`config.mk`:
```
export PLATFORM = asap7
export DESIGN_NAME = systolic_stream_sequencer
export DESIGN_NICKNAME = d
export VERILOG_FILES = /design/src/rtl/systolic_pkg.sv /design/src/rtl/seq_cycle_counter.sv /design/src/rtl/systolic_stream_sequencer.sv
export SDC_FILE = /design/constraint.sdc
export NUM_CORES = 1
export LEC_CHECK = 0
export BUFFER_PORTS_ARGS = -buffer_cell BUFx2_ASAP7_75t_R
export CAP_MARGIN = 0
export CELL_PAD_IN_SITES_DETAIL_PLACEMENT = 1
export CELL_PAD_IN_SITES_GLOBAL_PLACEMENT = 1
export CORE_MARGIN = 1.2
export CORE_UTILIZATION = 35
export CORNER = TC
export DETAILED_ROUTE_END_ITERATION = 12
export GPL_TIMING_DRIVEN = 1
export PLACE_DENSITY_LB_ADDON = 0.05
export SLEW_MARGIN = 0
export SYNTH_ARGS = -nofsm -noshare
export SYNTH_HDL_FRONTEND = slang
export SYNTH_HIERARCHICAL = 1
export SYNTH_MINIMUM_KEEP_SIZE = 0
export SYNTH_SLANG_ARGS = --single-unit
```
`constraint.sdc`:
```
# times in ps, capacitances in fF
create_clock -name clk -period 790 [get_ports clk]
set_clock_uncertainty 15 [all_clocks]
set_input_delay 79 -clock clk [delete_from_list [all_inputs] [get_ports clk]]
set_output_delay 79 -clock clk [all_outputs]
set_load 1 [all_outputs]
```
`src/rtl/systolic_pkg.sv`:
```
// Shared constants for the systolic stream sequencer.
// Opcodes, FSM state encoding and drain-length helper.
package systolic_pkg;

    localparam logic [1:0] OP_LDWT = 2'b01;
    localparam logic [1:0] OP_MAC  = 2'b10;

    localparam logic [2:0] S_IDLE    = 3'd0;
    localparam logic [2:0] S_WT_LOAD = 3'd1;
    localparam logic [2:0] S_STREAM  = 3'd2;
    localparam logic [2:0] S_DRAIN   = 3'd3;
    localparam logic [2:0] S_DONE    = 3'd4;

    // Skewed partial sums need 2*DIM-1 cycles to leave the array.
    function automatic int drain_cycles(input int dim);
        return 2 * dim - 1;
    endfunction

endpackage

```
`src/rtl/seq_cycle_counter.sv`:
```
// Loadable down-counter with zero flag.
// Times the WT_LOAD, STREAM and DRAIN phases.
module seq_cycle_counter #(
    parameter int W = 8
) (
    input  logic         clk,
    input  logic         rst_n,
    input  logic         load,
    input  logic [W-1:0] load_val,
    input  logic         dec,
    output logic         zero
);

    logic [W-1:0] cnt;

    // Load takes priority; decrement saturates at zero.
    always_ff @(posedge clk or negedge rst_n) begin
        if (!rst_n)
            cnt <= '0;
        else if (load)
            cnt <= load_val;
        else if (dec && cnt != '0)
            cnt <= cnt - W'(1);
    end

    assign zero = (cnt == '0);

endmodule

```
`src/rtl/systolic_stream_sequencer.sv`:
```
// Sequences one weight preload or MAC stream into the PE array.
// Drives buffer reads, array strobes, drain and done pulse.
module systolic_stream_sequencer
    import systolic_pkg::*;
#(
    parameter int ARRAY_DIM = 4,
    parameter int ADDR_W    = 15,
    parameter int LEN_W     = 8
) (
    input  logic              clk,
    input  logic              rst_n,
    input  logic              cmd_valid,
    output logic              cmd_ready,
    input  logic [1:0]        cmd_op,
    input  logic [ADDR_W-1:0] cmd_base_addr,
    input  logic [LEN_W-1:0]  cmd_len,
    output logic              buf_rd_en,
    output logic [ADDR_W-1:0] buf_rd_addr,
    output logic              buf_sel,
    output logic              array_load_wt,
    output logic              array_valid,
    output logic              acc_clear,
    output logic              busy,
    output logic              done
);

    localparam logic [LEN_W-1:0] WT_LD =
        LEN_W'(ARRAY_DIM - 1);
    localparam logic [LEN_W-1:0] DRAIN_LD =
        LEN_W'(drain_cycles(ARRAY_DIM) - 1);

    logic [2:0]        state;
    logic [2:0]        state_nx;
    logic              accept;
    logic              rd_en;
    logic              cnt_ld;
    logic              cnt_dec;
    logic              cnt_zero;
    logic [LEN_W-1:0]  cnt_ld_val;
    logic [ADDR_W-1:0] addr_q;
    logic [1:0]        op_q;
    logic              wt_q;
    logic              val_q;

    assign cmd_ready = (state == S_IDLE);
    assign accept    = cmd_valid & cmd_ready;
    assign rd_en     = (state == S_WT_LOAD) |
                       (state == S_STREAM);

    // Next state and phase-counter control.
    always_comb begin
        state_nx   = state;
        cnt_ld     = 1'b0;
        cnt_dec    = 1'b0;
        cnt_ld_val = '0;
        unique case (state)
            S_IDLE: begin
                if (accept) begin
                    if (cmd_op == OP_LDWT) begin
                        state_nx   = S_WT_LOAD;
                        cnt_ld     = 1'b1;
                        cnt_ld_val = WT_LD;
                    end else if (cmd_op == OP_MAC &&
                                 cmd_len != '0) begin
                        state_nx   = S_STREAM;
                        cnt_ld     = 1'b1;
                        cnt_ld_val = cmd_len - LEN_W'(1);
                    end else begin
                        state_nx = S_DONE;
                    end
                end
            end
            S_WT_LOAD: begin
                if (cnt_zero) state_nx = S_DONE;
                else          cnt_dec  = 1'b1;
            end
            S_STREAM: begin
                if (cnt_zero) begin
                    state_nx   = S_DRAIN;
                    cnt_ld     = 1'b1;
                    cnt_ld_val = DRAIN_LD;
                end else begin
                    cnt_dec = 1'b1;
                end
            end
            S_DRAIN: begin
                if (cnt_zero) state_nx = S_DONE;
                else          cnt_dec  = 1'b1;
            end
            S_DONE:  state_nx = S_IDLE;
            default: state_nx = S_IDLE;
        endcase
    end

    // State register.
    always_ff @(posedge clk or negedge rst_n) begin
        if (!rst_n) state <= S_IDLE;
        else        state <= state_nx;
    end

    // Latch command; address advances once per read, wrapping.
    always_ff @(posedge clk or negedge rst_n) begin
        if (!rst_n) begin
            addr_q <= '0;
            op_q   <= '0;
        end else if (accept) begin
            addr_q <= cmd_base_addr;
            op_q   <= cmd_op;
        end else if (rd_en) begin
            addr_q <= addr_q + ADDR_W'(1);
        end
    end

    // Buffer data arrives one cycle after the read strobe.
    always_ff @(posedge clk or negedge rst_n) begin
        if (!rst_n) begin
            wt_q  <= 1'b0;
            val_q <= 1'b0;
        end else begin
            wt_q  <= rd_en & (op_q == OP_LDWT);
            val_q <= rd_en & (op_q == OP_MAC);
        end
    end

    seq_cycle_counter #(
        .W(LEN_W)
    ) u_cnt (
        .clk      (clk),
        .rst_n    (rst_n),
        .load     (cnt_ld),
        .load_val (cnt_ld_val),
        .dec      (cnt_dec),
        .zero     (cnt_zero)
    );

    assign buf_rd_en     = rd_en;
    assign buf_rd_addr   = rd_en ? addr_q : '0;
    assign buf_sel       = (state == S_WT_LOAD);
    assign array_load_wt = wt_q;
    assign array_valid   = val_q;
    assign acc_clear     = accept & (cmd_op == OP_MAC);
    assign busy          = ~cmd_ready;
    assign done          = (state == S_DONE);

endmodule

```
* Yosys cells after proc, flatten, opt, wreduce, memory -nomap -nowiden *
Index checks and enable logic that the tools add are counted.
Widths: inputs -> output; s select.

storage, ports and cells
  output and inout bits = 23
  register bits after elaboration = 30
  input bits = 28
  word-level logic and storage cells = 60

operators by class
  mux-type cells = 23
  bitwise operators = 6
  $add $sub $neg = 3
  reductions and logical operators = 11
  equality and inequality tests = 11

operator list
  operator               number
  $mux 15                3
  $mux 8                 5
  $mux 3                 6
  $pmux 8 s2             1
  $reduce_bool 8->1      2
  $sub 8x1->8 const B    2
  $add 15x1->15 const B  1
  $pmux 3 s3             1
  $logic_not 8->1        1
  $eq 3x2->1 const B     2
  $mux 1                 6
  $and 1x1->1            4
  $eq 2x1->1 const B     2
  $eq 2x2->1 const B     2
  $ne 2x1->1 const B     2
  $reduce_bool 2->1      2
  $eq 3x1->1 const B     1
  $eq 3x3->1 const B     1
  $logic_not 3->1        1
  $reduce_and 3->1       1
  $reduce_or 3->1        1
  $logic_and 1x1->1      2
  $ne 2x2->1 const B     1
  $pmux 1 s2             1
  3 further kinds        3

* Longest topological paths before layout *
Gate-level depths: netlist of run 1.

  word-level depth = 7
  depth in mapped cells = 11
  depth with buffers taken out = 8

* Hierarchy *
The synthesis of run 1 kept the hierarchy.

modules (own cells, without submodules)
  module                     area an instance (sq um)  times used  seq. area each (sq um)  cells an instance
  systolic_stream_sequencer  24.830                    1           8.340                   191
  seq_cycle_counter          7.990                     1           3.033                   59

* Worst setup path before layout of run 1 *
Ideal clock, no wire load.

  kind = register to register
  start = register u_cnt.cnt[0]
  end = register u_cnt.cnt[5]
  path slack = 411.9 ps
  buffers on the path = 2
  data required time = 752.2 ps
  setup time = 22.8 ps
  cell stages (with the launch flop) = 10
  period minus slack after synthesis = 378.1 ps
  arrival = 340.3 ps
  cells stage by stage = DFFASRHQNx1 > AND4x2 > BUFx6f > AND2x2 > AND4x1 > AO21x1 > INVx1 > BUFx2 > OA211x2 > AOI21x1

on the way
  elaborated cells on any way between the ends = 11
  those cells by class = 1 x add/sub; 6 x mux; 4 x reduce/logical

RTL lines
  element                                      line                             text
  from (decl)                                  seq_cycle_counter.sv:14          logic [W-1:0] cnt;
  from (signal assigned)                       seq_cycle_counter.sv:21          cnt <= load_val;
  from (signal assigned)                       seq_cycle_counter.sv:23          cnt <= cnt - W'(1);
  $logic_not 8->1 (*)                          seq_cycle_counter.sv:26          assign zero = (cnt == '0);
  net cnt_zero                                 systolic_stream_sequencer.sv:38  logic cnt_zero;
  $mux 1 (*)                                   systolic_stream_sequencer.sv:78  if (cnt_zero) begin
  $pmux 1 s2 (*)                               systolic_stream_sequencer.sv:56  unique case (state)
  net cnt_ld                                   systolic_stream_sequencer.sv:36  logic cnt_ld;
  $mux 8 or $reduce_bool 2->1 (tied branches)  -

The timed path passes the listed nets; every way through them passes the cells marked *. The select of a mux whose other input is x is not followed.
A chain may end at the register's enable or synchronous reset.

* Final worst setup path of run 1 *
  start = register state[2]
  end = register u_cnt.cnt[4]

on the way
  longest elaborated chain between the ends = 5
  elaborated cells on any way between the ends = 14
  those cells by class = 3 x eq/ne; 6 x mux; 1 x bitwise; 4 x reduce/logical

ends and longest elaborated chain
  element                                      line                                                              text
  from (decl)                                  systolic_stream_sequencer.sv:32                                   logic [2:0] state;
  from (signal assigned)                       systolic_stream_sequencer.sv:98                                   else state <= state_nx;
  $logic_not 3->1                              systolic_stream_sequencer.sv:45, systolic_stream_sequencer.sv:56
  $and 1x1->1                                  systolic_stream_sequencer.sv:46                                   assign accept = cmd_valid & cmd_ready;
  $mux 1                                       systolic_stream_sequencer.sv:58                                   if (accept) begin
  $pmux 1 s2 (*)                               systolic_stream_sequencer.sv:56
  net cnt_ld                                   systolic_stream_sequencer.sv:36
  $mux 8 or $reduce_bool 2->1 (tied branches)  -

The timed path passes the listed nets; every way through them passes the cells marked *.

==> run metrics, run 1 <==
initial DRC count ~100; min cycle time layout approximately 440 ps; count of different cell masters after synthesis 35; GRT Resource Usage Total ~6.3%; Reg area between 10 and 15 sq um; Worst Path Arrival around 460 ps; cell row count 35; Clock Latency Late Sink slightly above 50 ps; Clock Path Buffers 2; fin. max-slew vios 0; RSZ-0062 raised after global routing no; largest net degree at the start of global routing 31; asr flop ratio synth between 90% and 100%; largest fanout on the critical path 19; Die W between 10 and 15 um; Post-synth top cells DFFASRHQNx1, INVx1, AND2x2; predominant post-synthesis flop cell DFFASRHQNx1; Initial Util between 30 and 40%; vias per std cell between 6 and 7; startpoint type of the worst setup path flip-flop; outcome completed; core area between 90 and 100 sq um; fraction of layout cells with a size suffix above 1 between 30% and 40%; gpl congestion between 0.5 and 0.6; Ports 51; fin nets 347; Die Ht around 12 um; Critical Path Max Stage Delay approximately 110 ps; synthesis-to-finish area growth 18.57%; fill cell count about 640; top cells by area, synth DFFASRHQNx1, AND2x2, AND3x1; Worst IR Drop VDD about 1.9 mV; Pwr per Cell Area 8073 mW/mm^2; Max-Cap Viols 0; n_diodes 0; HPWL after DPL 558.7 um; leakage 26.04 nW; crit end category flip-flop; Post-DP Area 38.10 sq um; delay-heaviest family, CP simple AND/OR/NAND/NOR gates; Req. time, crit path about 810 ps; post-cts hold buffer count 0; clk sinks 30; htree depth 2; FMAX between 2000 and 2500 MHz; top-count cell post-synth DFFASRHQNx1; CTS tree built; CTS root buf BUFx2; first-pass GRT wire length approximately 1.2 mm; number of buffers created by CTS 5; Slew headroom roughly two fifths; Hold Path Class in2reg; Synth top area share about a third; post-synthesis sequential area ratio approximately 35%; yosys synthesis warning count 33; Antenna Nets Post-Route 0; Post-Syn Area 32.82 sq um; clock-pin transition on the worst setup and hold timing paths 31 ps; worst path bufs/invs 1; cts repair resizes 0; Synth Instances 250; vias in the first global route roughly 2.4k; final core utilization between 40% and 50%; post-DR wirelength/cell ~1.9 um; Post-CTS Setup Inserts 0; number of port buffers 50; Multi-input gate area ~18 sq um; syn_area_per_cell ~0.13 sq um; die area 146.0 sq um; Crit-path slowest cell DFFASRHQNx1; setup TNS 0 ps; DRC viols 0; drt pass-1 iters 2; endpoints failing setup 0; Final Hold Fails 0; cell taking the most area after synthesis DFFASRHQNx1; Period Utilization, post-route 56.04%; WL final 748 um; vias approximately 2.5k; Critical Path, Cell by Cell AND4x1 > AO21x1 > INVx1 > AND2x2 > AOI21x1 > OA211x2; Slew @ Worst Pin roughly 190 ps; fin area between 30 and 40 sq um; Congestion Overflow GR 0; CP Class reg2reg; synthesis-stage register bit count 30
==> power by group <==
group | internal, mW | leakage, nW | switching (mW)
sequential | 0.0748 | 5.18 | 0.0300
clock | 0.0172 | 0.955 | 0.0158
combinational | 0.0908 | 19.9 | 0.0855
==> layer usage <==
metal	vias up	wire, um	GRT usage [%]	part of all wire, %
M1	983	-	-	-
M2	1401	333	15.36	45
M3	109	344	11.63	46
M4	25	49	2.017	6.6
M5	0	21	1.719	2.8
M6	0	0	0	0
M7	-	0	0	0
==> logic make-up (layout without fill, tap and decap cells) <==
kind of cell	count (synthesis)	in the layout	synth area share, %
AND/OR/NAND/NOR	106	106	31.05
other	2	30	0.2665
XOR/XNOR	9	9	4.398
flip-flops	30	30	34.65
AO/OA/AOI/OAI	57	57	20.61
buffers and inverters	46	88	9.018
==> worst reg2reg max path, stage delays in order (launching register included) <==
cell,delay (ps)
DFFASRHQNx1,114
AND4x1,112
AO21x1,53
INVx1,55
AND2x2,40
AOI21x1,11
OA211x2,28
==> state kept, by name (all words and copies together), names as in the netlist <==
register and flops:
op_q 2, array_valid 1, state 3, addr_q 15, u_cnt/cnt 8, array_load_wt 1
==> area by class of cell <==
type                            count  area share (%)
Timing Repair Buffer               50           9.367
Inverter                           30           3.410
Clock buffer                        8           2.098
Tie cell                           30           3.372
Sequential cell                    30           29.22
Multi-Input combinational cell    172           47.28
Tap cell                           70           5.245
==> path summary, 6_finish.rpt <==
kind                                       start             to  slack (ps)  cells after the start
worst max-delay path                    state[2]   u_cnt/cnt[4]         347                      6
worst min-delay path            cmd_base_addr[5]      addr_q[5]          30                      2
worst max register to register          state[2]   u_cnt/cnt[4]         347                      6
worst min register to register           op_q[1]  array_load_wt          46                      1
max in group asynchronous                  rst_n       state[2]         693                      1
min in group asynchronous                  rst_n   u_cnt/cnt[3]          34                      1
==> layout by cell type (no fill, tap or decap), types with 5 or more instances in the layout <==
cell type    netlist  final
AND2x2            20     20
AND3x1            18     18
AO21x1            14     14
BUFx2              6     56
DFFASRHQNx1       30     30
INVx1             29     29
NAND2x1            6      6
NOR2x1            13     13
OA211x2           13     13
OA21x2             7      7
OAI21x1            7      7
OR3x1             15     15
OR4x1             13     13
TIEHIx1            2     30
XNOR2x2            5      5
==> through the flow <==
step,total power [mW],instances,worst slack [ps],hold WS (ps)
2_1_floorplan,0.2564,278,411.9,42.84
3_3_place_gp,0.2834,382,347.2,46.00
3_5_place_dp,0.2846,382,344.4,47.87
4_1_cts,0.3173,390,344.2,27.58
5_1_grt,0.3300,390,324.9,25.66
6_report,0.3142,390,347.3,29.92
No activity file was read; power rests on OpenSTA's default activity.
==> run 2: changes to the inputs <==
- clock period: 790 -> 395 ps (I/O delays scaled with it)
==> run 2 against run 1 <==
Compared with the run above: via count grew 0.83%; design area grew 3.9%; worst setup slack lost 320 ps; clock power grew 100%; non-clock buffer count grew 19; die area is the same; register-to-register slack lost 320 ps; combinational power grew 110%; cell count grew 4.9%; first-iteration DRC count shrank 36%; utilization grew 1.7 points; fmax grew 21%; largest cell class unchanged; largest power group unchanged.
==> run metrics, run 2 (synthesis results as in run 1) <==
Reg area 11.37 sq um; core area 90.83 sq um; crit end category flip-flop; vias ~2.5k; number of port buffers 50; Die Ht 12.08 um; endpoints failing setup 0; WL M2 around 340 um; startpoint type of the worst setup path flip-flop; Clock Path Buffers 2; vias per std cell between 6 and 7; setup TNS 0 ps; Slew headroom between 50 and 60%; GRT Resource Usage Total around 6.3%; htree depth 2; FMAX approximately 2700 MHz; leakage approximately 28 nW; Worst Path Arrival ~380 ps; drt pass-1 iters 3; Worst IR Drop VDD 3.318 mV; initial DRC count 65; n_diodes 0; WL final between 700 and 800 um; Initial Util 36.13%; Period Utilization, post-route 92.35%; commonest non-fill, non-tap cell in the layout BUFx2; Final Hold Fails 0; pre-CTS WS around 33 ps; Worst Slack Setup Final approximately 30 ps; Die W about 12 um; biggest regs addr_q (15), u_cnt/cnt (8), state (3); fin. max-slew vios 0; fill cell count 657; post-DR wirelength/cell between 1.5 and 2 um; Multi-input gate area 18.40 sq um; Clock Latency Late Sink 51 ps; max FFs per register 15; largest net degree at the start of global routing 31; Congestion Overflow GR 0; cts repair resizes 0; HPWL after DPL approximately 570 um; Antenna Nets Post-Route 0; outcome completed; min cycle time layout roughly 360 ps; clk sinks 30; WL M3 around 330 um; vias in the first global route between 2k and 3k; fin nets approximately 370; number of buffers created by CTS 5; CTS tree built; first-pass GRT wire length 1.222 mm; commonest non-fill, non-tap cells in the layout BUFx2, DFFASRHQNx1, TIEHIx1, INVx1, AND2x2; CP Class reg2reg; synthesis-to-finish area growth 23.14%; cell row count 35; fraction of layout cells with a size suffix above 1 between 40% and 50%; Hold Path Class in2reg; Req. time, crit path between 400 and 500 ps; largest fanout on the critical path 10; DRC viols 0; RSZ-0062 raised after global routing no; Most flops, register addr_q; M4 routed WL 58 um; Max-Cap Viols 0; die area ~150 sq um; CTS root buf BUFx2; Pwr per Cell Area about 16000 mW/mm^2; clock-pin transition on the worst setup and hold timing paths roughly 31 ps; Slew @ Worst Pin 140.2 ps; Tot Pwr 0.6386 mW; Ports between 50 and 60; gpl congestion around 0.51
-- run 2: worst paths after layout --
kind	startpoint	to	slack [ps]	cells past startpoint
min reg2reg	op_q[1]	array_load_wt	45	1
min	cmd_base_addr[5]	addr_q[5]	6	3
max in group asynchronous	rst_n	u_cnt/cnt[0]	325	2
max reg2reg	u_cnt/cnt[0]	u_cnt/cnt[5]	30	7
min in group asynchronous	rst_n	array_load_wt	10	2
max	u_cnt/cnt[0]	u_cnt/cnt[5]	30	7
-- run 2: through the flow --
step / cells / hold slack [ps] / utilization [%] / instance area, sq um
2_1_floorplan: 278 / 3.337 / - / 34.04
3_3_place_gp: 390 / 46.75 / 42.71 / 38.80
3_5_place_dp: 390 / 46.67 / 42.71 / 38.80
4_1_cts: 405 / 0.1923 / 44.17 / 40.12
5_1_grt: 409 / 1.520 / 44.49 / 40.42
6_report: 409 / 6.311 / 44.49 / 40.42
-- run 2: what timing repair did --
item,CTS,global route
hold buffers,7,4
hold endpoints to repair,36,4
setup buffers,0,0
-- run 2: per-layer routing --
metal | vias up | global-route usage, % | share of wire, %
M7 | - | 0 | 0
M6 | 0 | 0 | 0
M5 | 0 | 1.802 | 2.9
M4 | 26 | 1.883 | 7.7
M3 | 103 | 11.51 | 44
M2 | 1389 | 15.72 | 45
M1 | 1021 | - | -
-- run 2: final cells by class --
| cell class | count | share of cell area [%] |
|---|---|---|
| well taps | 70 | 5.051 |
| inverters | 30 | 3.283 |
| clock buffers | 8 | 2.020 |
| tie cells | 30 | 3.247 |
| flip-flops and latches | 30 | 28.14 |
| multi-input cells | 172 | 45.53 |
| repair buffers | 69 | 12.73 |
-- run 2: worst max-delay path: stages (launching register included) --
cell         delay (ps)
DFFASRHQNx1          77
AND4x2               59
AND2x2               32
AND4x1               39
AO21x1               23
INVx1                32
OA211x2              55
AOI21x1              13
-- run 2: where the power goes --
group	switching [mW]	internal, mW
registers	0.0567	0.150
logic	0.178	0.188
clock network	0.0317	0.0343
total	0.266	0.372
==> run 3: changes to the inputs <==
- SYNTH_HIERARCHICAL: 1 -> default
- SYNTH_MINIMUM_KEEP_SIZE: 0 -> default
==> run 3 against run 2 <==
Compared with the run above: clock-buffer cell count unchanged; largest cell class unchanged; global-route usage increased by 0.51 points; utilization increased by 2.0 points; largest power group unchanged; via count decreased by 4.4%; synthesized area decreased by 8.7%; sequential power decreased by 2%.
==> run metrics, run 3 <==
outcome completed; Slew @ Worst Pin roughly 140 ps; placed insts 360; Crit-path slowest cell DFFASRHQNx1; Worst Slack Setup Final 23.46 ps; Ports 51; Congestion Overflow GR 0; yosys synthesis warning count 1; setup TNS 0 ps; cell row count 33; XOR/XNOR Fraction of Synth Area between 10% and 20%; commonest non-fill, non-tap cell in the layout BUFx2; delay-heaviest family, CP flip-flops; post-synthesis sequential area ratio a little under two fifths; post-DR wirelength/cell around 2.0 um; Max-Cap Viols 0; top-count cell post-synth DFFASRHQNx1; CP Class reg2out; fin. max-slew vios 0; Die Ht between 10 and 15 um; Post-Syn Area between 20 and 30 sq um; drt pass-1 iters 4; predominant post-synthesis flop cell DFFASRHQNx1; vias about 2.4k; synthesis-to-finish area growth 26.75%; commonest non-fill, non-tap cells in the layout BUFx2, DFFASRHQNx1, TIEHIx1, INVx1, AND3x1; Worst IR Drop VDD between 3 and 4 mV; vias in the first global route 2242; synthesis-stage register bit count 30; Initial Util ~37%; fraction of layout cells with a size suffix above 1 38.06%; biggest regs addr_q (15), u_cnt.cnt (8), state (3); Most flops, register addr_q; vias per std cell 6.455; initial DRC count 65; leakage 25.37 nW; Antenna Nets Post-Route 0; largest net degree at the start of global routing 31; Critical Path, Cell by Cell XOR2x2 > NAND2x1 > BUFx3 > INVx1 > BUFx2; fin cells about 380; die area about 140 sq um; number of buffers created by CTS 5; Compound-Gate Fraction of Synth Area about 18%; Hold Path Class in2reg; asr flop ratio synth between 90% and 100%; Worst Path Arrival approximately 320 ps; FMAX 2691 MHz; Pwr per Cell Area approximately 16000 mW/mm^2; Req. time, crit path 341 ps; fill cell count 580; CTS root buf BUFx2; top cells by area, synth DFFASRHQNx1, XNOR2x2, AND3x1; Multi-input gate area approximately 17 sq um; count of different cell masters after synthesis 31; GRT Resource Usage Total 6.815%; first-pass GRT wire length 1.182 mm; core area slightly above 80 sq um; cell taking the most area after synthesis DFFASRHQNx1; adder-cell share of the synthesized area 0%; Clock Latency Late Sink 51 ps; Final Hold Fails 0; fin area approximately 38 sq um; endpoints failing setup 0; Synth top area share between 30% and 40%; clk sinks 30; startpoint type of the worst setup path flip-flop; max FFs per register 15; main combinational cell family by area after synthesis simple AND/OR/NAND/NOR gates; Synth Instances around 220; Post-DP Area between 30 and 40 sq um; largest fanout on the critical path 9; Post-synth top cells DFFASRHQNx1, INVx1, AND3x1; number of port buffers 50; Period Utilization, post-route about 94%; n_diodes 0; gpl congestion between 0.5 and 0.6; Simple-Gate Fraction of Synth Area between 20 and 30%; pre-CTS WS about 55 ps; fin nets around 340; htree depth 2; syn_area_per_cell approximately 0.14 sq um; Die W roughly 12 um; Critical Path Max Stage Delay between 90 and 100 ps; CTS tree built; WL final around 750 um; final hold slack 3.617 ps; clock-pin transition on the worst setup and hold timing paths roughly 30 ps; DRC viols 0; min cycle time layout about 370 ps; worst path bufs/invs 3; Reg area 11.37 sq um; RSZ-0062 raised after global routing no; HPWL after DPL 578.3 um; crit end category primary output; Clock Path Buffers 2; Slew headroom between 50% and 60%
[run 3: cell count changes after synthesis, moves of 4 or more]
cell	before	now
XNOR2x2	5	14
OA211x2	13	5
INVx1	29	22
AO22x1	1	6
NAND2x1	6	11
OA21x2	7	2
OR3x1	15	10
OR4x1	13	8
AND2x2	20	16
AND4x1	4	0
AO31x2	4	0
BUFx3	4	0
[run 3: logic make-up (layout without fill, tap and decap cells)]
| logic type | count (synthesis) | in the layout |
|---|---|---|
| simple gates | 91 | 91 |
| buf+inv | 30 | 94 |
| compound gates | 46 | 46 |
| other cells | 1 | 30 |
| flops | 30 | 30 |
| xor+xnor | 19 | 19 |
[run 3: repair_timing]
| action | in CTS | in global routing |
|---|---|---|
| gates resized for setup | 0 | 0 |
| hold buffers | 7 | 1 |
| setup buffers | 0 | 0 |
| endpoints found under the hold margin | 36 | 1 |
[run 3: final timing paths]
| check | startpoint | endpoint | slack [ps] | depth (start not counted) |
|---|---|---|---|---|
| worst max-delay path | state[0] | buf_rd_en | 23 | 5 |
| worst min-delay path | cmd_valid | addr_q[13] | 4 | 2 |
| worst max register to register | state[0] | u_cnt.cnt[1] | 47 | 5 |
| worst min register to register | op_q[1] | array_load_wt | 48 | 1 |
| max in group asynchronous | rst_n | addr_q[1] | 325 | 2 |
| min in group asynchronous | rst_n | u_cnt.cnt[4] | 6 | 2 |
[run 3: power by group]
part           switching [mW]  internal (mW)  leakage [nW]
sequential             0.0544          0.147          5.10
combinational           0.152          0.170          19.3
clock                  0.0318         0.0343         0.955
total                   0.238          0.351          25.4
[run 3: final cells by class]
class | instances | area share [%]
clock buffer | 8 | 2.149
inverter | 23 | 2.686
multi-input combinational | 156 | 44.44
sequential | 30 | 29.93
tap | 66 | 5.065
tie | 30 | 3.454
timing repair buffer | 63 | 12.28
[run 3: stage by stage]
step	power (mW)	util (%)
final	0.5892	46.45
after global placement	0.5245	44.74
after CTS	0.5928	46.36
after detailed placement	0.5258	44.74
after floorplan	0.4460	-
after global routing	0.6150	46.45
[run 3: metal layers]
layer | wire length (um) | track usage [%] | up-vias
M3 | 323 | 11.94 | 132
M5 | 26 | 2.003 | 0
M1 | - | - | 922
M7 | 0 | 0 | -
M6 | 0 | 0 | 0
M2 | 330 | 17.07 | 1344
M4 | 64 | 2.501 | 29
